### src/rtl/player_session_ctrl_pkg.sv
// Shared types and constants for the game front-end: state encoding,
// field widths and the BCD range check used on the digit switches.
package game_pkg;

  localparam int ID_W    = 5;
  localparam int DIGIT_W = 4;

  localparam logic [DIGIT_W-1:0] BCD_MAX     = 4'd9;
  localparam logic [ID_W-1:0]    ID_RESERVED = 5'd0;

  // Encodings double as the state_code shown on the debug LEDs
  typedef enum logic [2:0] {
    ST_IDLE   = 3'd0,
    ST_READY  = 3'd1,
    ST_START  = 3'd2,
    ST_PLAY   = 3'd3,
    ST_SCORE  = 3'd4,
    ST_RESULT = 3'd5
  } state_t;

  function automatic logic is_bcd(input logic [DIGIT_W-1:0] d);
    return d <= BCD_MAX;
  endfunction

endpackage

### src/rtl/player_session_ctrl_if.sv
// User controls in, game-core control strobes and display values out.
// master = session controller, slave = button logic / game core side.
interface player_session_ctrl_if;
  import game_pkg::*;

  logic               btn_login;
  logic               btn_logout;
  logic               btn_enter;
  logic [ID_W-1:0]    sw_id;
  logic [DIGIT_W-1:0] sw_digit;
  logic               score_valid;

  logic               Logged_In;
  logic               Game_Start;
  logic               Load_Input;
  logic               Timeout;
  logic [ID_W-1:0]    playerID;
  logic [DIGIT_W-1:0] Player_Input;
  logic [5:0]         secs_left;
  logic               bad_digit;
  logic [2:0]         state_code;

  modport master (
    input  btn_login, btn_logout, btn_enter, sw_id, sw_digit, score_valid,
    output Logged_In, Game_Start, Load_Input, Timeout, playerID,
           Player_Input, secs_left, bad_digit, state_code
  );

  modport slave (
    output btn_login, btn_logout, btn_enter, sw_id, sw_digit, score_valid,
    input  Logged_In, Game_Start, Load_Input, Timeout, playerID,
           Player_Input, secs_left, bad_digit, state_code
  );

endinterface

### src/rtl/player_session_ctrl_sec_timer.sv
// Seconds timer: a prescaler dividing clk down to one tick per second and
// a 6-bit down-counter that decrements on each tick and sticks at zero.
module sec_timer #(
  parameter int TICKS_PER_SEC = 50_000_000
) (
  input  logic       clk,
  input  logic       reset,
  input  logic       load,
  input  logic [5:0] load_val,
  input  logic       run,
  output logic       tick,
  output logic [5:0] count,
  output logic       zero
);

  localparam int            PW      = (TICKS_PER_SEC > 1) ? $clog2(TICKS_PER_SEC) : 1;
  localparam logic [PW-1:0] PRE_MAX = PW'(TICKS_PER_SEC - 1);

  logic [PW-1:0] r_pre;
  logic [5:0]    r_count;

  assign tick  = run && (r_pre == PRE_MAX);
  assign count = r_count;
  assign zero  = (r_count == 6'd0);

  // Prescaler: restarts on load so every second is a full second
  always_ff @(posedge clk or posedge reset) begin
    if (reset)      r_pre <= '0;
    else if (load)  r_pre <= '0;
    else if (tick)  r_pre <= '0;
    else if (run)   r_pre <= r_pre + 1'b1;
  end

  // Seconds counter: saturates at zero instead of wrapping
  always_ff @(posedge clk or posedge reset) begin
    if (reset)                          r_count <= 6'd0;
    else if (load)                      r_count <= load_val;
    else if (tick && r_count != 6'd0)   r_count <= r_count - 6'd1;
  end

endmodule

### src/rtl/player_session_ctrl.sv
// Session controller: login/logout, round start, digit entry, round timer,
// scoring wait with watchdog and result hold. All outputs are registered.
module player_session_ctrl
  import game_pkg::*;
#(
  parameter int TICKS_PER_SEC = 50_000_000,
  parameter int ROUND_SECONDS = 30,
  parameter int RESULT_HOLD   = 3,
  parameter int SCORE_WAIT    = 1024
) (
  input logic                  clk,
  input logic                  reset,
  player_session_ctrl_if.master bus
);

  localparam int            WW       = $clog2(SCORE_WAIT + 1);
  localparam logic [WW-1:0] WDOG_MAX = WW'(SCORE_WAIT - 1);

  state_t             r_state, w_state_next;
  logic               r_logged_in, w_logged_in_next;
  logic [ID_W-1:0]    r_player_id, w_player_id_next;
  logic [DIGIT_W-1:0] r_player_input, w_player_input_next;
  logic               r_game_start, w_game_start_next;
  logic               r_load_input, w_load_input_next;
  logic               r_timeout, w_timeout_next;
  logic               r_bad_digit, w_bad_digit_next;
  logic [WW-1:0]      r_wdog;

  logic               w_tmr_load;
  logic [5:0]         w_tmr_val;
  logic               w_tmr_run;
  logic               w_tmr_tick;
  logic [5:0]         w_tmr_count;
  logic               w_tmr_zero;
  logic               w_last_tick;

  // One timer serves both the round countdown and the result hold
  sec_timer #(.TICKS_PER_SEC(TICKS_PER_SEC)) u_timer (
    .clk      (clk),
    .reset    (reset),
    .load     (w_tmr_load),
    .load_val (w_tmr_val),
    .run      (w_tmr_run),
    .tick     (w_tmr_tick),
    .count    (w_tmr_count),
    .zero     (w_tmr_zero)
  );

  // The tick that takes the counter from 1 to 0 ends the round / hold
  assign w_last_tick = w_tmr_tick && (w_tmr_count == 6'd1);
  assign w_tmr_run   = ((r_state == ST_PLAY) && !w_tmr_zero) || (r_state == ST_RESULT);

  // State register
  always_ff @(posedge clk or posedge reset) begin
    if (reset) r_state <= ST_IDLE;
    else       r_state <= w_state_next;
  end

  // Next-state and next-output decode
  always_comb begin
    w_state_next        = r_state;
    w_logged_in_next    = r_logged_in;
    w_player_id_next    = r_player_id;
    w_player_input_next = r_player_input;
    w_game_start_next   = 1'b0;
    w_load_input_next   = 1'b0;
    w_timeout_next      = 1'b0;
    w_bad_digit_next    = 1'b0;
    w_tmr_load          = 1'b0;
    w_tmr_val           = 6'd0;

    case (r_state)
      ST_IDLE: begin
        if (bus.btn_login && bus.sw_id != ID_RESERVED) begin
          w_state_next     = ST_READY;
          w_logged_in_next = 1'b1;
          w_player_id_next = bus.sw_id;
        end
      end
      ST_READY: begin
        // Logout has priority over a simultaneous enter
        if (bus.btn_logout) begin
          w_state_next     = ST_IDLE;
          w_logged_in_next = 1'b0;
          w_player_id_next = '0;
        end else if (bus.btn_enter) begin
          w_state_next = ST_START;
        end
      end
      ST_START: begin
        w_game_start_next = 1'b1;
        w_tmr_load        = 1'b1;
        w_tmr_val         = 6'(ROUND_SECONDS);
        w_state_next      = ST_PLAY;
      end
      ST_PLAY: begin
        // Expiry (and the cycle after it) swallows any digit entry
        if (w_tmr_zero) begin
          w_state_next = ST_SCORE;
        end else if (w_last_tick) begin
          w_timeout_next = 1'b1;
        end else if (bus.btn_enter) begin
          if (is_bcd(bus.sw_digit)) begin
            w_player_input_next = bus.sw_digit;
            w_load_input_next   = 1'b1;
          end else begin
            w_bad_digit_next = 1'b1;
          end
        end
      end
      ST_SCORE: begin
        if (bus.score_valid) begin
          w_state_next = ST_RESULT;
          w_tmr_load   = 1'b1;
          w_tmr_val    = 6'(RESULT_HOLD);
        end else if (r_wdog == WDOG_MAX) begin
          w_state_next = ST_READY;
        end
      end
      ST_RESULT: begin
        if (bus.btn_logout) begin
          w_state_next     = ST_IDLE;
          w_logged_in_next = 1'b0;
          w_player_id_next = '0;
        end else if (w_last_tick) begin
          w_state_next = ST_READY;
        end
      end
      default: w_state_next = ST_IDLE;
    endcase
  end

  // Registered outputs
  always_ff @(posedge clk or posedge reset) begin
    if (reset) begin
      r_logged_in    <= 1'b0;
      r_player_id    <= '0;
      r_player_input <= '0;
      r_game_start   <= 1'b0;
      r_load_input   <= 1'b0;
      r_timeout      <= 1'b0;
      r_bad_digit    <= 1'b0;
    end else begin
      r_logged_in    <= w_logged_in_next;
      r_player_id    <= w_player_id_next;
      r_player_input <= w_player_input_next;
      r_game_start   <= w_game_start_next;
      r_load_input   <= w_load_input_next;
      r_timeout      <= w_timeout_next;
      r_bad_digit    <= w_bad_digit_next;
    end
  end

  // Scoring watchdog: counts cycles spent in SCORE, idle elsewhere
  always_ff @(posedge clk or posedge reset) begin
    if (reset)                   r_wdog <= '0;
    else if (r_state != ST_SCORE) r_wdog <= '0;
    else                          r_wdog <= r_wdog + 1'b1;
  end

  assign bus.Logged_In    = r_logged_in;
  assign bus.playerID     = r_player_id;
  assign bus.Player_Input = r_player_input;
  assign bus.Game_Start   = r_game_start;
  assign bus.Load_Input   = r_load_input;
  assign bus.Timeout      = r_timeout;
  assign bus.bad_digit    = r_bad_digit;
  assign bus.secs_left    = w_tmr_count;
  assign bus.state_code   = r_state;

endmodule
### src/flat_wrapper.sv
// flat-port wrapper written by rule: the top's interface ports become plain ports
module player_session_ctrl_flat import game_pkg::*;
#(
  parameter int TICKS_PER_SEC = 50_000_000,
  parameter int ROUND_SECONDS = 30,
  parameter int RESULT_HOLD   = 3,
  parameter int SCORE_WAIT    = 1024
)
  (clk, reset, bus_btn_login, bus_btn_logout, bus_btn_enter, bus_sw_id, bus_sw_digit, bus_score_valid, bus_Logged_In, bus_Game_Start, bus_Load_Input, bus_Timeout, bus_playerID, bus_Player_Input, bus_secs_left, bus_bad_digit, bus_state_code);
  player_session_ctrl_if bus_i ();
  input logic clk;
  input logic reset;
  input wire logic [$bits(bus_i.btn_login)-1:0] bus_btn_login;
  input wire logic [$bits(bus_i.btn_logout)-1:0] bus_btn_logout;
  input wire logic [$bits(bus_i.btn_enter)-1:0] bus_btn_enter;
  input wire logic [$bits(bus_i.sw_id)-1:0] bus_sw_id;
  input wire logic [$bits(bus_i.sw_digit)-1:0] bus_sw_digit;
  input wire logic [$bits(bus_i.score_valid)-1:0] bus_score_valid;
  output wire logic [$bits(bus_i.Logged_In)-1:0] bus_Logged_In;
  output wire logic [$bits(bus_i.Game_Start)-1:0] bus_Game_Start;
  output wire logic [$bits(bus_i.Load_Input)-1:0] bus_Load_Input;
  output wire logic [$bits(bus_i.Timeout)-1:0] bus_Timeout;
  output wire logic [$bits(bus_i.playerID)-1:0] bus_playerID;
  output wire logic [$bits(bus_i.Player_Input)-1:0] bus_Player_Input;
  output wire logic [$bits(bus_i.secs_left)-1:0] bus_secs_left;
  output wire logic [$bits(bus_i.bad_digit)-1:0] bus_bad_digit;
  output wire logic [$bits(bus_i.state_code)-1:0] bus_state_code;
  assign bus_i.btn_login = bus_btn_login;
  assign bus_i.btn_logout = bus_btn_logout;
  assign bus_i.btn_enter = bus_btn_enter;
  assign bus_i.sw_id = bus_sw_id;
  assign bus_i.sw_digit = bus_sw_digit;
  assign bus_i.score_valid = bus_score_valid;
  assign bus_Logged_In = bus_i.Logged_In;
  assign bus_Game_Start = bus_i.Game_Start;
  assign bus_Load_Input = bus_i.Load_Input;
  assign bus_Timeout = bus_i.Timeout;
  assign bus_playerID = bus_i.playerID;
  assign bus_Player_Input = bus_i.Player_Input;
  assign bus_secs_left = bus_i.secs_left;
  assign bus_bad_digit = bus_i.bad_digit;
  assign bus_state_code = bus_i.state_code;
  player_session_ctrl #(.TICKS_PER_SEC(TICKS_PER_SEC), .ROUND_SECONDS(ROUND_SECONDS), .RESULT_HOLD(RESULT_HOLD), .SCORE_WAIT(SCORE_WAIT)) u_core (.clk(clk), .reset(reset), .bus(bus_i));
endmodule
### config.mk
export PLATFORM = asap7
export DESIGN_NAME = player_session_ctrl_flat
export DESIGN_NICKNAME = d
export VERILOG_FILES = /design/src/rtl/player_session_ctrl_pkg.sv /design/src/rtl/player_session_ctrl_if.sv /design/src/rtl/player_session_ctrl_sec_timer.sv /design/src/rtl/player_session_ctrl.sv /design/src/flat_wrapper.sv
export SDC_FILE = /design/constraint.sdc
export NUM_CORES = 1
export LEC_CHECK = 0
export ABC_AREA = 0
export BUFFER_PORTS_ARGS = -buffer_cell BUFx2_ASAP7_75t_R
export CAP_MARGIN = 20
export CORE_UTILIZATION = 59
export CORNER = BC
export DETAILED_ROUTE_END_ITERATION = 7
export PLACE_DENSITY = 0.78
export SLEW_MARGIN = 10
export SYNTH_ARGS = -nofsm -noshare
export SYNTH_HDL_FRONTEND = slang
export SYNTH_SLANG_ARGS = --single-unit
### constraint.sdc
# times in ps, capacitances in fF
create_clock -name clk -period 350 [get_ports clk]
set_input_delay 17.5 -clock clk [delete_from_list [all_inputs] [get_ports clk]]
set_output_delay 17.5 -clock clk [all_outputs]
set_load 5 [all_outputs]
# After elaboration in Yosys (flattened, before gate mapping)

Index checks and enable logic that the tools add are counted.

Flip-flop bits (word level): 60
Input port bits: 15
Output and inout port bits: 23

$add $sub $neg: 3
$lt $le $gt $ge: 1
Equal/unequal tests: 15
Mux-type cells: 39
Bitwise operators: 2
Reductions and logical operators: 18

Operator list:

| operator                                              | count |
|---|---|
| two-way mux 26 bit                                    | 3 |
| adder 26 x 1 -> 26 bit, second input constant         | 1 |
| equality test 26 bit, second input constant           | 1 |
| two-way mux 3 bit                                     | 8 |
| case mux 3 bit (6 select lines)                       | 1 |
| two-way mux 1 bit                                     | 17 |
| two-way mux 6 bit                                     | 2 |
| case mux 6 bit (2 select lines)                       | 1 |
| adder 11 x 1 -> 11 bit, second input constant         | 1 |
| equality test 11 x 10 -> 1 bit, second input constant | 1 |
| two-way mux 11 bit                                    | 1 |
| two-way mux 5 bit                                     | 2 |
| case mux 5 bit (2 select lines)                       | 1 |
| AND reduction 5 bit                                   | 2 |
| equality test 3 x 2 -> 1 bit, second input constant   | 2 |
| equality test 3 bit, second input constant            | 2 |
| equality test 6 x 1 -> 1 bit, second input constant   | 1 |
| zero test 6 bit                                       | 1 |
| inequality test 2 x 1 -> 1 bit, second input constant | 3 |
| inequality test 3 x 2 -> 1 bit, second input constant | 2 |
| inequality test 3 bit, second input constant          | 2 |
| nonzero test 6 bit                                    | 1 |
| subtractor 6 x 1 -> 6 bit, second input constant      | 1 |
| logical AND 1 bit                                     | 5 |
| other kinds (13)                                      | 16 |

# Logic depth before layout (Yosys ltp)

Gate-level depths: netlist of the first run.

Depth in word-level cells: 9
Gate-level depth with buffers: 8
Gate-level depth less buffers: 6

# By module

Synthesis of the first run repeated with hierarchy kept, for this count alone.

Cells, all modules: 358
Area total of the unflattened synthesis: 51.088 µm²

By module, submodules not included:

| module              | times used | cells each | area each (µm²) |
|---|---|---|---|
| sec_timer           | 1          | 204        | 29.510 |
| player_session_ctrl | 1          | 154        | 21.578 |

# Worst setup path after synthesis of the first run

OpenSTA, ideal clock, no wires.

Path kind: register to register
Start point: register u_core.u_timer.r_pre[0]
End point: register u_core.u_timer.r_pre[21]
Setup time: 14.6 ps
Arrival: 243.7 ps
Required time: 335.4 ps
Setup slack: 91.7 ps
Stages on the path, launching flop included: 8
Buffers on the path: 1
Clock period less this slack: 258.3 ps
Cell sequence: DFFASRHQNx1 -> OR5x1 -> OR3x2 -> OR4x1 -> BUFx6f -> OR4x1 -> XOR2x2 -> AND2x4

Word-level cells in the longest chain between the ends: 4
Elaborated cells on any way between the ends: 7

RTL lines:

| what                                                           | line                                                                     | source |
|---|---|---|
| from (decl)                                                    | player_session_ctrl_sec_timer.sv:19                                      | `logic [PW-1:0] r_pre;` |
| from (signal assigned)                                         | player_session_ctrl_sec_timer.sv:31                                      | `else if (run) r_pre <= r_pre + 1'b1;` |
| adder 26 x 1 -> 26 bit or equality test 26 bit (tied branches) | player_session_ctrl_sec_timer.sv:31, player_session_ctrl_sec_timer.sv:22 |  |
| two-way mux 26 bit or logical AND 1 bit (tied branches)        | player_session_ctrl_sec_timer.sv:31, player_session_ctrl_sec_timer.sv:22 |  |
| two-way mux 26 bit                                             | player_session_ctrl_sec_timer.sv:30                                      | `else if (tick) r_pre <= '0;` |
| two-way mux 26 bit                                             | player_session_ctrl_sec_timer.sv:29                                      | `else if (load) r_pre <= '0;` |

Several ways; a longest one is shown, not always the timed one. The select of a mux whose other input is x is not followed.
A chain may end at the register's enable or synchronous reset.

# Worst setup path after layout of the first run

Start point: register u_core.u_timer.r_pre[0]
End point: register u_core.u_timer.r_pre[25]

Same word-level chain as after synthesis.

==> results by group, run 1 <==
Clocking
  – CTS Buffer Depth: 2
  – Clock sinks: 60
  – Clk root buf: BUFx2
  – Clock Latency Late Sink: 46 ps
  – CTS tree: done
  – CTS H-Tree Depth: 3
  – CTS buffer count: 9
  – Post CTS Setup Buffer Count: 0
  – Clk pin slew, worst setup/hold paths: 25 ps

Critical path
  – Worst path cell trace: OR5x1 -> OR3x2 -> OR4x1 -> OR5x1 -> XOR2x2 -> AND2x2
  – Worst EP arrival: 319 ps
  – CP Capture Type: flip-flop
  – Crit-path slowest cell: DFFASRHQNx1
  – Crit-path max cell delay: around 57 ps
  – Reg2reg setup slack: 65 ps
  – Worst EP required: 383 ps
  – CP max FO: 12
  – Critical path class: flip-flop to flip-flop
  – Setup crit start kind: flip-flop
  – Top cell by count, worst path: OR5x1

Pwr
  – VDD IR max: approximately 5.3 mV
  – Overall power: 906 uW
  – Leakage: about 0.026 uW
  – Sequential power share: 0.353
  – Logic pwr share: 0.452
  – Sw Pwr: between 400 and 500 uW
  – Internal power: 496 uW
  – Clock Power Share: 0.195
  – Switching Share: 0.452
  – Power Dens Cells: 15,800 nW/um^2

Die
  – Starting Density: 0.607
  – CORE AREA: 80.4 um^2
  – Die Y: 11.1 um
  – Ports: 38
  – Row count: 33
  – Total die area: 123 um^2
  – Die extent in x: 11.1 um

Hold path
  – Worst Hold Class: input pin to async pin

STA
  – Layout Skew: 3.86 ps
  – Maximum clock rate: 3510 MHz
  – Minimum clock period: 285 ps
  – Slew at the pin with the worst max-slew slack: 152 ps
  – Fin. Hold Viols: 0
  – Slack of the critical path: 64.7 ps
  – RSZ-0062 raised after global routing: false
  – Slew HR: 0.524
  – Setup-failing EPs final: 0
  – Slew Limit Fails: 0
  – Fin crit share: 0.815
  – Setup TNS: 0 ps

Detailed routing
  – Final ANT Viol Nets: 0
  – Vias per cell: roughly 6.6
  – WL per Instance: 1.62 um
  – DRC violations left: 0
  – Total vias in the final route: 3,357
  – Final wirelength: 821 um
  – Initial DRC count: roughly 140
  – Detailed Routing Iterations Pass 1: 4

Placement
  – Final Wtd Congestion: ~0.52
  – Buffers on Ports: 37
  – Post-placement cell count: 476
  – Post-DP HPWL: slightly below 600 um
  – Setup WS pre-CTS: about 71 ps

Run status
  – Outcome: complete, no violations

Logic synthesis
  – Ys Warns: 1
  – Synth cell types: 34
  – Mean Syn Cell Area: between 0.1 and 0.15 um^2
  – Post-Syn Area: 48.8 um^2
  – Synth Flop Type: DFFASRHQNx1
  – Seq/Total Area, Yosys: 0.467
  – Synth Instances: between 300 and 400
  – Synthesized flop and latch total: 60
  – Ys async rst share: 1.00

Cells and area
  – Diode count: 0
  – Non-Filler Instances: 506
  – Nets: 450
  – Syn-to-layout area delta: 17.5%
  – Post-layout util: 0.713
  – Layout cell share with drive strength beyond 1: 0.320
  – Fillers: 401

GRT
  – Total gr overflow: 0
  – Global-route usage over all layers: 0.0859
  – Number of global-route vias before repair: 3,065
  – Pin count of the biggest net entering global routing: 61
  – First-pass GRT wire length: 1390 um

Flow run
  – Number of max-cap violations: 0
==> power by group through the flow <==
stage | registers [uW] | clock network (uW) | logic, uW
after detailed placement | 326 | 0 | 404
final | 320 | 177 | 409
after global placement | 324 | 0 | 402
after floorplan | 298 | 0 | 371
after CTS | 320 | 179 | 409
after global routing | 325 | 188 | 426
==> Yosys cell counts (all sizes together), types with 8 or more instances <==
cell type  count  area share
NOR2           8       0.014
OA21          15       0.031
XOR2          10       0.033
DFFASRHQN     60        0.47
OR4           25       0.052
AO21          10       0.018
INV           35       0.032
BUF           17       0.028
AND2          20       0.039
AND3          20       0.036
OR2           10       0.020
OAI21         18       0.043
OR3           24       0.043
NAND2         18       0.032
==> per-stage QoR <==
| stage | area, um^2 | hold slack [ps] |
|---|---|---|
| 2_1_floorplan | 51.3 | 22.4 |
| 3_3_place_gp | 54.8 | 35.3 |
| 3_5_place_dp | 54.8 | 35.3 |
| 4_1_cts | 57.1 | 0.131 |
| 5_1_grt | 57.3 | 0.443 |
| 6_report | 57.3 | 0.722 |
==> critical path, delay by kind of cell (launching register included) <==
kind	cells	cell delay, ps
XOR/XNOR	1	25
AND/OR/NAND/NOR	5	188
flip-flops	1	57
==> flip-flops by register name, indices dropped and copies added, names as in the netlist <==
signal,cells
u_core.u_timer.count,6
u_core.bus.Game_Start,1
u_core.u_timer.r_pre,26
u_core.bus.playerID,5
u_core.bus.Logged_In,1
u_core.bus.bad_digit,1
u_core.bus.Player_Input,4
u_core.bus.Load_Input,1
u_core.r_wdog,11
u_core.bus.state_code,3
u_core.bus.Timeout,1
==> logic make-up (layout without fill, tap and decap cells) <==
family,Yosys count,count (layout),synth area share
flops,60,60,0.467
buf+inv,52,104,0.0592
xor+xnor,17,17,0.0568
simple gates,138,138,0.272
other cells,1,60,0.000897
compound gates,61,61,0.145
==> final cells by class <==
cell class,count,area (um^2),area share
repair buffers,53,3.89,0.0680
clock inverters,5,0.408,0.00713
tie cells,60,2.62,0.0458
clock buffers,11,1.06,0.0186
multi-input cells,216,23.1,0.403
flip-flops and latches,60,22.7,0.397
inverters,35,1.55,0.0270
well taps,66,1.92,0.0336
==> path summary, 6_finish.rpt <==
check / from / to / depth (start not counted)
hold / removal: reset / u_core.r_wdog[2] / 3
setup reg to reg: u_core.u_timer.r_pre[0] / u_core.u_timer.r_pre[25] / 6
max in group asynchronous: reset / u_core.u_timer.r_pre[6] / 3
setup / recovery: u_core.u_timer.r_pre[0] / u_core.u_timer.r_pre[25] / 6
min in group clk: bus_sw_digit[2] / u_core.bus.Player_Input[2] / 3
hold reg to reg: u_core.bus.Logged_In / u_core.bus.Logged_In / 1
==> placed cells by master (no fill, tap or decap), types with 2 or more instances in the layout <==
cell type | Yosys | layout
OR2x2 | 9 | 9
INVx3 | 0 | 3
OR5x1 | 3 | 3
AND2x4 | 3 | 3
OA211x2 | 7 | 7
OR4x1 | 25 | 25
AO21x1 | 10 | 10
TIEHIx1 | 1 | 60
NAND2x1 | 18 | 18
NOR2x1 | 8 | 8
AOI21x1 | 4 | 4
OAI21x1 | 18 | 18
OR3x1 | 23 | 23
AND3x1 | 20 | 20
AND2x2 | 17 | 17
AOI22x1 | 2 | 2
INVx1 | 34 | 34
AND4x1 | 5 | 5
XOR2x2 | 10 | 10
XNOR2x2 | 4 | 4
OA21x2 | 15 | 15
BUFx2 | 14 | 60
NOR3x1 | 4 | 4
DFFASRHQNx1 | 60 | 60
XNOR2x1 | 3 | 3
AO211x2 | 2 | 2
BUFx3 | 2 | 2
==> per-layer routing <==
layer  share of wire  routed length, um  up-vias  global-route usage
M7                 0                  0        -                   0
M4              0.11                 88       22              0.0283
M5             0.023                 19        0              0.0270
M3              0.51                419      202               0.172
M1                 -                  -     1281                   -
M2              0.36                294     1852               0.194
M6                 0                  0        0                   0
==> repair_timing <==
action | 4_1_cts | 5_1_grt
hold buffers | 12 | 2
resized for setup | 0 | 0
hold endpoints to repair | 8 | 2
Power figures use the tool's default switching activity.
==> run 2: changes to the inputs <==
Clock period 350 ps to 280 ps, I/O delays scaled along.
==> run 2 against run 1 <==
The flow now finishes with violations (negative hold slack). Critical path type unchanged. Register-to-register slack lost 48 ps. Highest routed layer unchanged. Worst hold slack lost 1.8 ps. Critical endpoint unchanged. Fmax grew 8.6%. Sequential share of layout area shrank 0.99 points. Routed wire length grew 4.3%. Cell area grew 2.5%.
==> results by group, run 2 (synthesis gave the netlist of run 1 again) <==
Cells and area
  – Non-Filler Instances: 519 (+2.6%)
  – Diode count: 0 (unchanged)
  – Area of the multi-input gates: 23.1 um^2 (unchanged)
  – Syn-to-layout area delta: 20.5%
  – Layout cell share with drive strength beyond 1: 0.340 (+0.0195)
  – Fin area: 58.7 um^2 (+2.5%)
  – Nets: 464 (+3.1%)
  – Commonest non-fill, non-tap cells in the layout: BUFx2, DFFASRHQNx1, TIEHIx1, INVx1, OR4x1
  – Most common cell after layout, fill and taps aside: BUFx2
  – Top reg by flops: u_core.u_timer.r_pre
  – Register Area: 22.7 um^2 (unchanged)
  – Fillers: 399 (-0.50%)
  – Max reg flops: 26 (unchanged)

Die
  – CORE AREA: 80.4 um^2 (unchanged)
  – Row count: 33 (unchanged)
  – Die Y: 11.1 um (unchanged)
  – Ports: 38 (unchanged)
  – Starting Density: 0.607 (unchanged)
  – Die extent in x: 11.1 um (unchanged)
  – Total die area: 123 um^2 (unchanged)

Pwr
  – Power Dens Cells: 20,300 nW/um^2 (+29%)
  – Leakage: 0.0280 uW (+6.4%)
  – VDD IR max: 6.69 mV (+25%)
  – Switching Share: 0.427 (-0.0254)
  – Overall power: 1190 uW (+32%)
  – Clock Power Share: 0.212 (+0.017)
  – Sequential power share: 0.310 (-0.043)
  – Sw Pwr: 509 uW (+24%)
  – Internal power: 684 uW (+38%)
  – Logic pwr share: 0.479 (+0.027)

Clocking
  – Hold buffers post-CTS: 17 (+5)
  – Clock Latency Late Sink: 45 ps (about the same)
  – Post CTS Setup Buffer Count: 0 (unchanged)
  – CTS Buffer Depth: 2 (unchanged)
  – CTS H-Tree Depth: 3 (unchanged)
  – CTS buffer count: 9 (unchanged)
  – Clk pin slew, worst setup/hold paths: 24 ps (about the same)
  – CTS tree: done
  – CTS resizes: 0 (unchanged)
  – Clk root buf: BUFx2
  – Clock sinks: 60 (unchanged)

STA
  – Slew Limit Fails: 0 (unchanged)
  – Setup TNS: 0 ps (unchanged)
  – Slack of the critical path: 17.2 ps (-47.5 ps)
  – RSZ-0062 raised after global routing: false
  – Hold slack: -1.04 ps (-1.76 ps)
  – Minimum clock period: 263 ps (-22.5 ps)
  – Maximum clock rate: 3810 MHz (+8.6%)
  – Slew HR: 0.498 (-0.0256)
  – Setup-failing EPs final: 0 (unchanged)
  – Fin crit share: 0.939 (+0.124)
  – Layout Skew: 4.20 ps (+0.340 ps)
  – Slew at the pin with the worst max-slew slack: 161 ps (+8.20 ps)
  – Fin. Hold Viols: 2 (+2)

Critical path
  – Crit-path max cell delay: 52 ps (-5 ps)
  – Top cell by count, worst path: OR5x1
  – CP max FO: 12 (unchanged)
  – Reg2reg setup slack: 17 ps (-48 ps)
  – Worst path cell trace: OR5x1 -> OR3x2 -> OR4x1 -> OR5x1 -> XOR2x2 -> AND2x2
  – Critical path class: flip-flop to flip-flop
  – Crit-path slowest cell: OR4x1
  – CP Capture Type: flip-flop
  – Setup crit start kind: flip-flop
  – R2R cell count: 6 (unchanged)
  – Worst EP arrival: 296 ps (-23 ps)
  – Worst EP required: 313 ps (-70 ps)

Placement
  – Post-placement cell count: 487 (+2.3%)
  – Setup WS pre-CTS: 19.9 ps (-50.6 ps)
  – Buffers on Ports: 37 (unchanged)
  – Area of placed instances: 55.8 um^2 (+1.9%)
  – Final Wtd Congestion: 0.525 (+1.3%)
  – Post-DP HPWL: 615 um (+6.0%)

GRT
  – First-pass GRT wire length: 1430 um (+3.2%)
  – Global-route usage over all layers: 0.0897 (+0.00377)
  – Total gr overflow: 0 (unchanged)
  – Number of global-route vias before repair: 3,213 (+4.8%)
  – Pin count of the biggest net entering global routing: 38 (-38%)

Detailed routing
  – Final wirelength: 856 um (+4.3%)
  – Initial DRC count: 93 (-33%)
  – Vias per cell: 6.56 (-1.2%)
  – DRC violations left: 0 (unchanged)
  – Total vias in the final route: 3,403 (+1.4%)
  – Detailed Routing Iterations Pass 1: 4 (unchanged)
  – Final ANT Viol Nets: 0 (unchanged)
  – WL per Instance: 1.65 um (+1.7%)

Hold path
  – Worst Hold Class: input pin to async pin

Run status
  – Outcome: complete, but fails checks
  – Failing checks: negative hold slack

Flow run
  – Number of max-cap violations: 0 (unchanged)
[run 2: through the flow]
stage	util	hold WS, ps
6_report	0.731	-1.04
5_1_grt	0.731	1.59
4_1_cts	0.731	2.50
3_5_place_dp	0.695	32.0
3_3_place_gp	0.695	31.9
2_1_floorplan	-	18.9
[run 2: power groups by stage]
stage / registers, uW / logic [uW] / clock network (uW)
2_1_floorplan: 373 / 463 / 0
3_5_place_dp: 376 / 566 / 0
5_1_grt: 374 / 594 / 265
3_3_place_gp: 375 / 561 / 0
4_1_cts: 369 / 572 / 255
6_report: 369 / 571 / 253
[run 2: layer usage]
layer / global-route usage / up-vias / routed length, um
M5: 0.0328 / 0 / 25
M4: 0.0223 / 30 / 75
M7: 0 / - / 0
M3: 0.185 / 212 / 441
M2: 0.198 / 1852 / 313
M6: 0 / 0 / 0
M1: - / 1309 / -
[run 2: area by class of cell]
cell class                 instances  share of cell area
clock buffer                      13              0.0261
clock inverter                     2             0.00273
inverter                          35              0.0263
multi-input combinational        216               0.393
sequential                        60               0.387
tap                               66              0.0328
tie                               60              0.0447
timing repair buffer              67              0.0874
[run 2: worst max-delay path: cells and delay by family, from the launching register on]
family | cells | cell delay, ps
flops | 1 | 52
xor+xnor | 1 | 26
simple gates | 5 | 172
[run 2: final timing paths]
| check | startpoint | end |
|---|---|---|
| worst max-delay path | u_core.u_timer.r_pre[3] | u_core.u_timer.r_pre[25] |
| worst min register to register | u_core.bus.Logged_In | u_core.bus.Logged_In |
| worst max register to register | u_core.u_timer.r_pre[3] | u_core.u_timer.r_pre[25] |
| min in group clk | bus_btn_logout | u_core.bus.state_code[0] |
| worst min-delay path | reset | u_core.r_wdog[6] |
| max in group asynchronous | reset | u_core.u_timer.count[5] |
==> run 3: changes to the inputs <==
Settings changed: CORE_UTILIZATION 59 to 35, PLACE_DENSITY 0.78 to 0.51.
==> run 3 against run 2 <==
The flow now finishes without violations. Setup slack got worse by 2.6 ps. Via count decreased by 0.38%. Die area increased by 55%. Clock-buffer cell count increased by 2. Largest power group unchanged. Sequential share of layout area decreased by 0.41 points. First-iteration DRC count decreased by 66%. Sequential power increased by 2%.
==> results by group, run 3 (synthesis gave the netlist of run 1 again) <==
Clocking
  – Clk root buf: BUFx4
  – Clock sinks: 60 (unchanged)
  – Clock Latency Late Sink: 46 ps (about the same)
  – CTS tree: done
  – CTS H-Tree Depth: 3 (unchanged)
  – CTS buffer count: 9 (unchanged)
  – CTS resizes: 0 (unchanged)
  – Clk pin slew, worst setup/hold paths: 15 ps (-9 ps)
  – CTS Buffer Depth: 2 (unchanged)

Detailed routing
  – Initial DRC count: 32 (-66%)
  – DRC violations left: 0 (unchanged)
  – WL per Instance: 1.77 um (+7.2%)
  – WL M4: 46 um (-39%)
  – Vias per cell: 6.34 (-3.4%)
  – Final ANT Viol Nets: 0 (unchanged)
  – DR WL M3: 459 um (+4.1%)
  – Detailed Routing Iterations Pass 1: 3 (-1)
  – Total vias in the final route: 3,390 (-0.38%)
  – Final wirelength: 946 um (+11%)
  – Wl on M2: 407 um (+30%)

STA
  – Maximum clock rate: 3770 MHz (-0.97%)
  – Slew at the pin with the worst max-slew slack: 197 ps (+36.0 ps)
  – RSZ-0062 raised after global routing: false
  – Minimum clock period: 265 ps (+2.56 ps)
  – Slew Limit Fails: 0 (unchanged)
  – Fin crit share: 0.948 (+0.00915)
  – Slew HR: 0.386 (-0.113)
  – Layout Skew: 2.64 ps (-1.56 ps)
  – Setup TNS: 0 ps (unchanged)
  – Hold slack: 4.63 ps (+5.67 ps)
  – Setup-failing EPs final: 0 (unchanged)
  – Slack of the critical path: 14.6 ps (-2.56 ps)
  – Fin. Hold Viols: 0 (-2)

Die
  – Die extent in x: 13.8 um (+24%)
  – Total die area: 190 um^2 (+55%)
  – Starting Density: 0.357 (-0.250)
  – Ports: 38 (unchanged)
  – CORE AREA: 137 um^2 (+70%)
  – Row count: 43 (+30%)
  – Die Y: 13.8 um (+24%)

Placement
  – Area of placed instances: 56.1 um^2 (+0.50%)
  – Final Wtd Congestion: 0.542 (+3.2%)
  – Buffers on Ports: 37 (unchanged)
  – Post-placement cell count: 504 (+3.5%)
  – Setup WS pre-CTS: 18.0 ps (-1.93 ps)
  – Post-DP HPWL: 675 um (+9.7%)

GRT
  – First-pass GRT wire length: 1540 um (+7.5%)
  – Total gr overflow: 0 (unchanged)
  – Pin count of the biggest net entering global routing: 61 (+61%)
  – Global-route usage over all layers: 0.0635 (-0.0261)
  – Number of global-route vias before repair: 3,148 (-2.0%)

Cells and area
  – Diode count: 0 (unchanged)
  – Fillers: 733 (+84%)
  – Syn-to-layout area delta: 21.8%
  – Max reg flops: 26 (unchanged)
  – Commonest non-fill, non-tap cells in the layout: DFFASRHQNx1, TIEHIx1, BUFx2, INVx1, OR4x1
  – Register Area: 22.7 um^2 (unchanged)
  – Nets: 459 (-1.1%)
  – Fin area: 59.4 um^2 (+1.1%)
  – Non-Filler Instances: 535 (+3.1%)
  – Top reg by flops: u_core.u_timer.r_pre
  – Layout cell share with drive strength beyond 1: 0.336 (-0.00365)
  – Area of the multi-input gates: 23.1 um^2 (unchanged)

Flow run
  – Number of max-cap violations: 0 (unchanged)

Critical path
  – Critical path class: flip-flop to flip-flop
  – Worst path cell trace: OR5x1 -> OR3x2 -> OR4x1 -> BUFx3 -> OR4x1 -> XNOR2x1 -> AND2x4
  – Worst EP arrival: 299 ps (+3 ps)
  – Setup crit start kind: flip-flop
  – Cell family with most CP delay: simple AND/OR/NAND/NOR gates
  – Crit-path max cell delay: 55 ps (+3 ps)
  – Crit-path slowest cell: DFFASRHQNx1
  – CP max FO: 8 (-4)
  – CP Capture Type: flip-flop
  – Worst path buffer plus inverter count: 1 (+1)
  – Worst EP required: 314 ps (about the same)
  – Top cell by count, worst path: OR4x1

Pwr
  – Power Dens Cells: 21,100 nW/um^2 (+4.0%)
  – VDD IR max: 4.57 mV (-32%)
  – Leakage: 0.0281 uW (+0.53%)

Hold path
  – Worst Hold Class: input pin to flip-flop

Run status
  – Outcome: complete, no violations
[run 3: per-stage QoR]
step | power, uW | utilization
after global placement | 941 | 0.410
after floorplan | 836 | -
after CTS | 1260 | 0.434
after detailed placement | 943 | 0.410
after global routing | 1300 | 0.434
final | 1250 | 0.434
[run 3: cell type report]
class                      instances  share of cell area
clock buffer                      15              0.0354
clock inverter                     1             0.00147
inverter                          35              0.0263
multi-input combinational        216               0.389
sequential                        60               0.383
tap                               86              0.0422
tie                               60              0.0442
timing repair buffer              62              0.0786
[run 3: final timing paths]
| check | startpoint | to | slack (ps) | depth (start not counted) |
|---|---|---|---|---|
| setup / recovery | u_core.u_timer.r_pre[0] | u_core.u_timer.r_pre[24] | 15 | 7 |
| hold / removal | bus_btn_logout | u_core.bus.state_code[0] | 5 | 4 |
| setup reg to reg | u_core.u_timer.r_pre[0] | u_core.u_timer.r_pre[24] | 15 | 7 |
| hold reg to reg | u_core.bus.Logged_In | u_core.bus.Logged_In | 39 | 1 |
| max in group asynchronous | reset | u_core.u_timer.count[0] | 231 | 2 |
| min in group asynchronous | reset | u_core.bus.playerID[1] | 9 | 2 |
[run 3: tightest hold or removal path, stage by stage]
cell and delay (ps):
BUFx2 13, OR4x1 12, INVx1 4, OR3x1 19
[run 3: power breakdown]
group	internal [uW]	switching (uW)
sequential	320	57.7
combinational	224	335
clock	194	123
[run 3: routing by layer]
layer / up-vias / part of all wire / track usage
M7: - / 0 / 0
M3: 114 / 0.49 / 0.122
M2: 1944 / 0.43 / 0.146
M1: 1300 / - / -
M4: 32 / 0.049 / 0.0171
M5: 0 / 0.035 / 0.0288
M6: 0 / 0 / 0
[run 3: repair_timing]
action	4_1_cts	5_1_grt
hold buffers	15	0
hold endpoints to repair	13	0
setup buffers	0	0
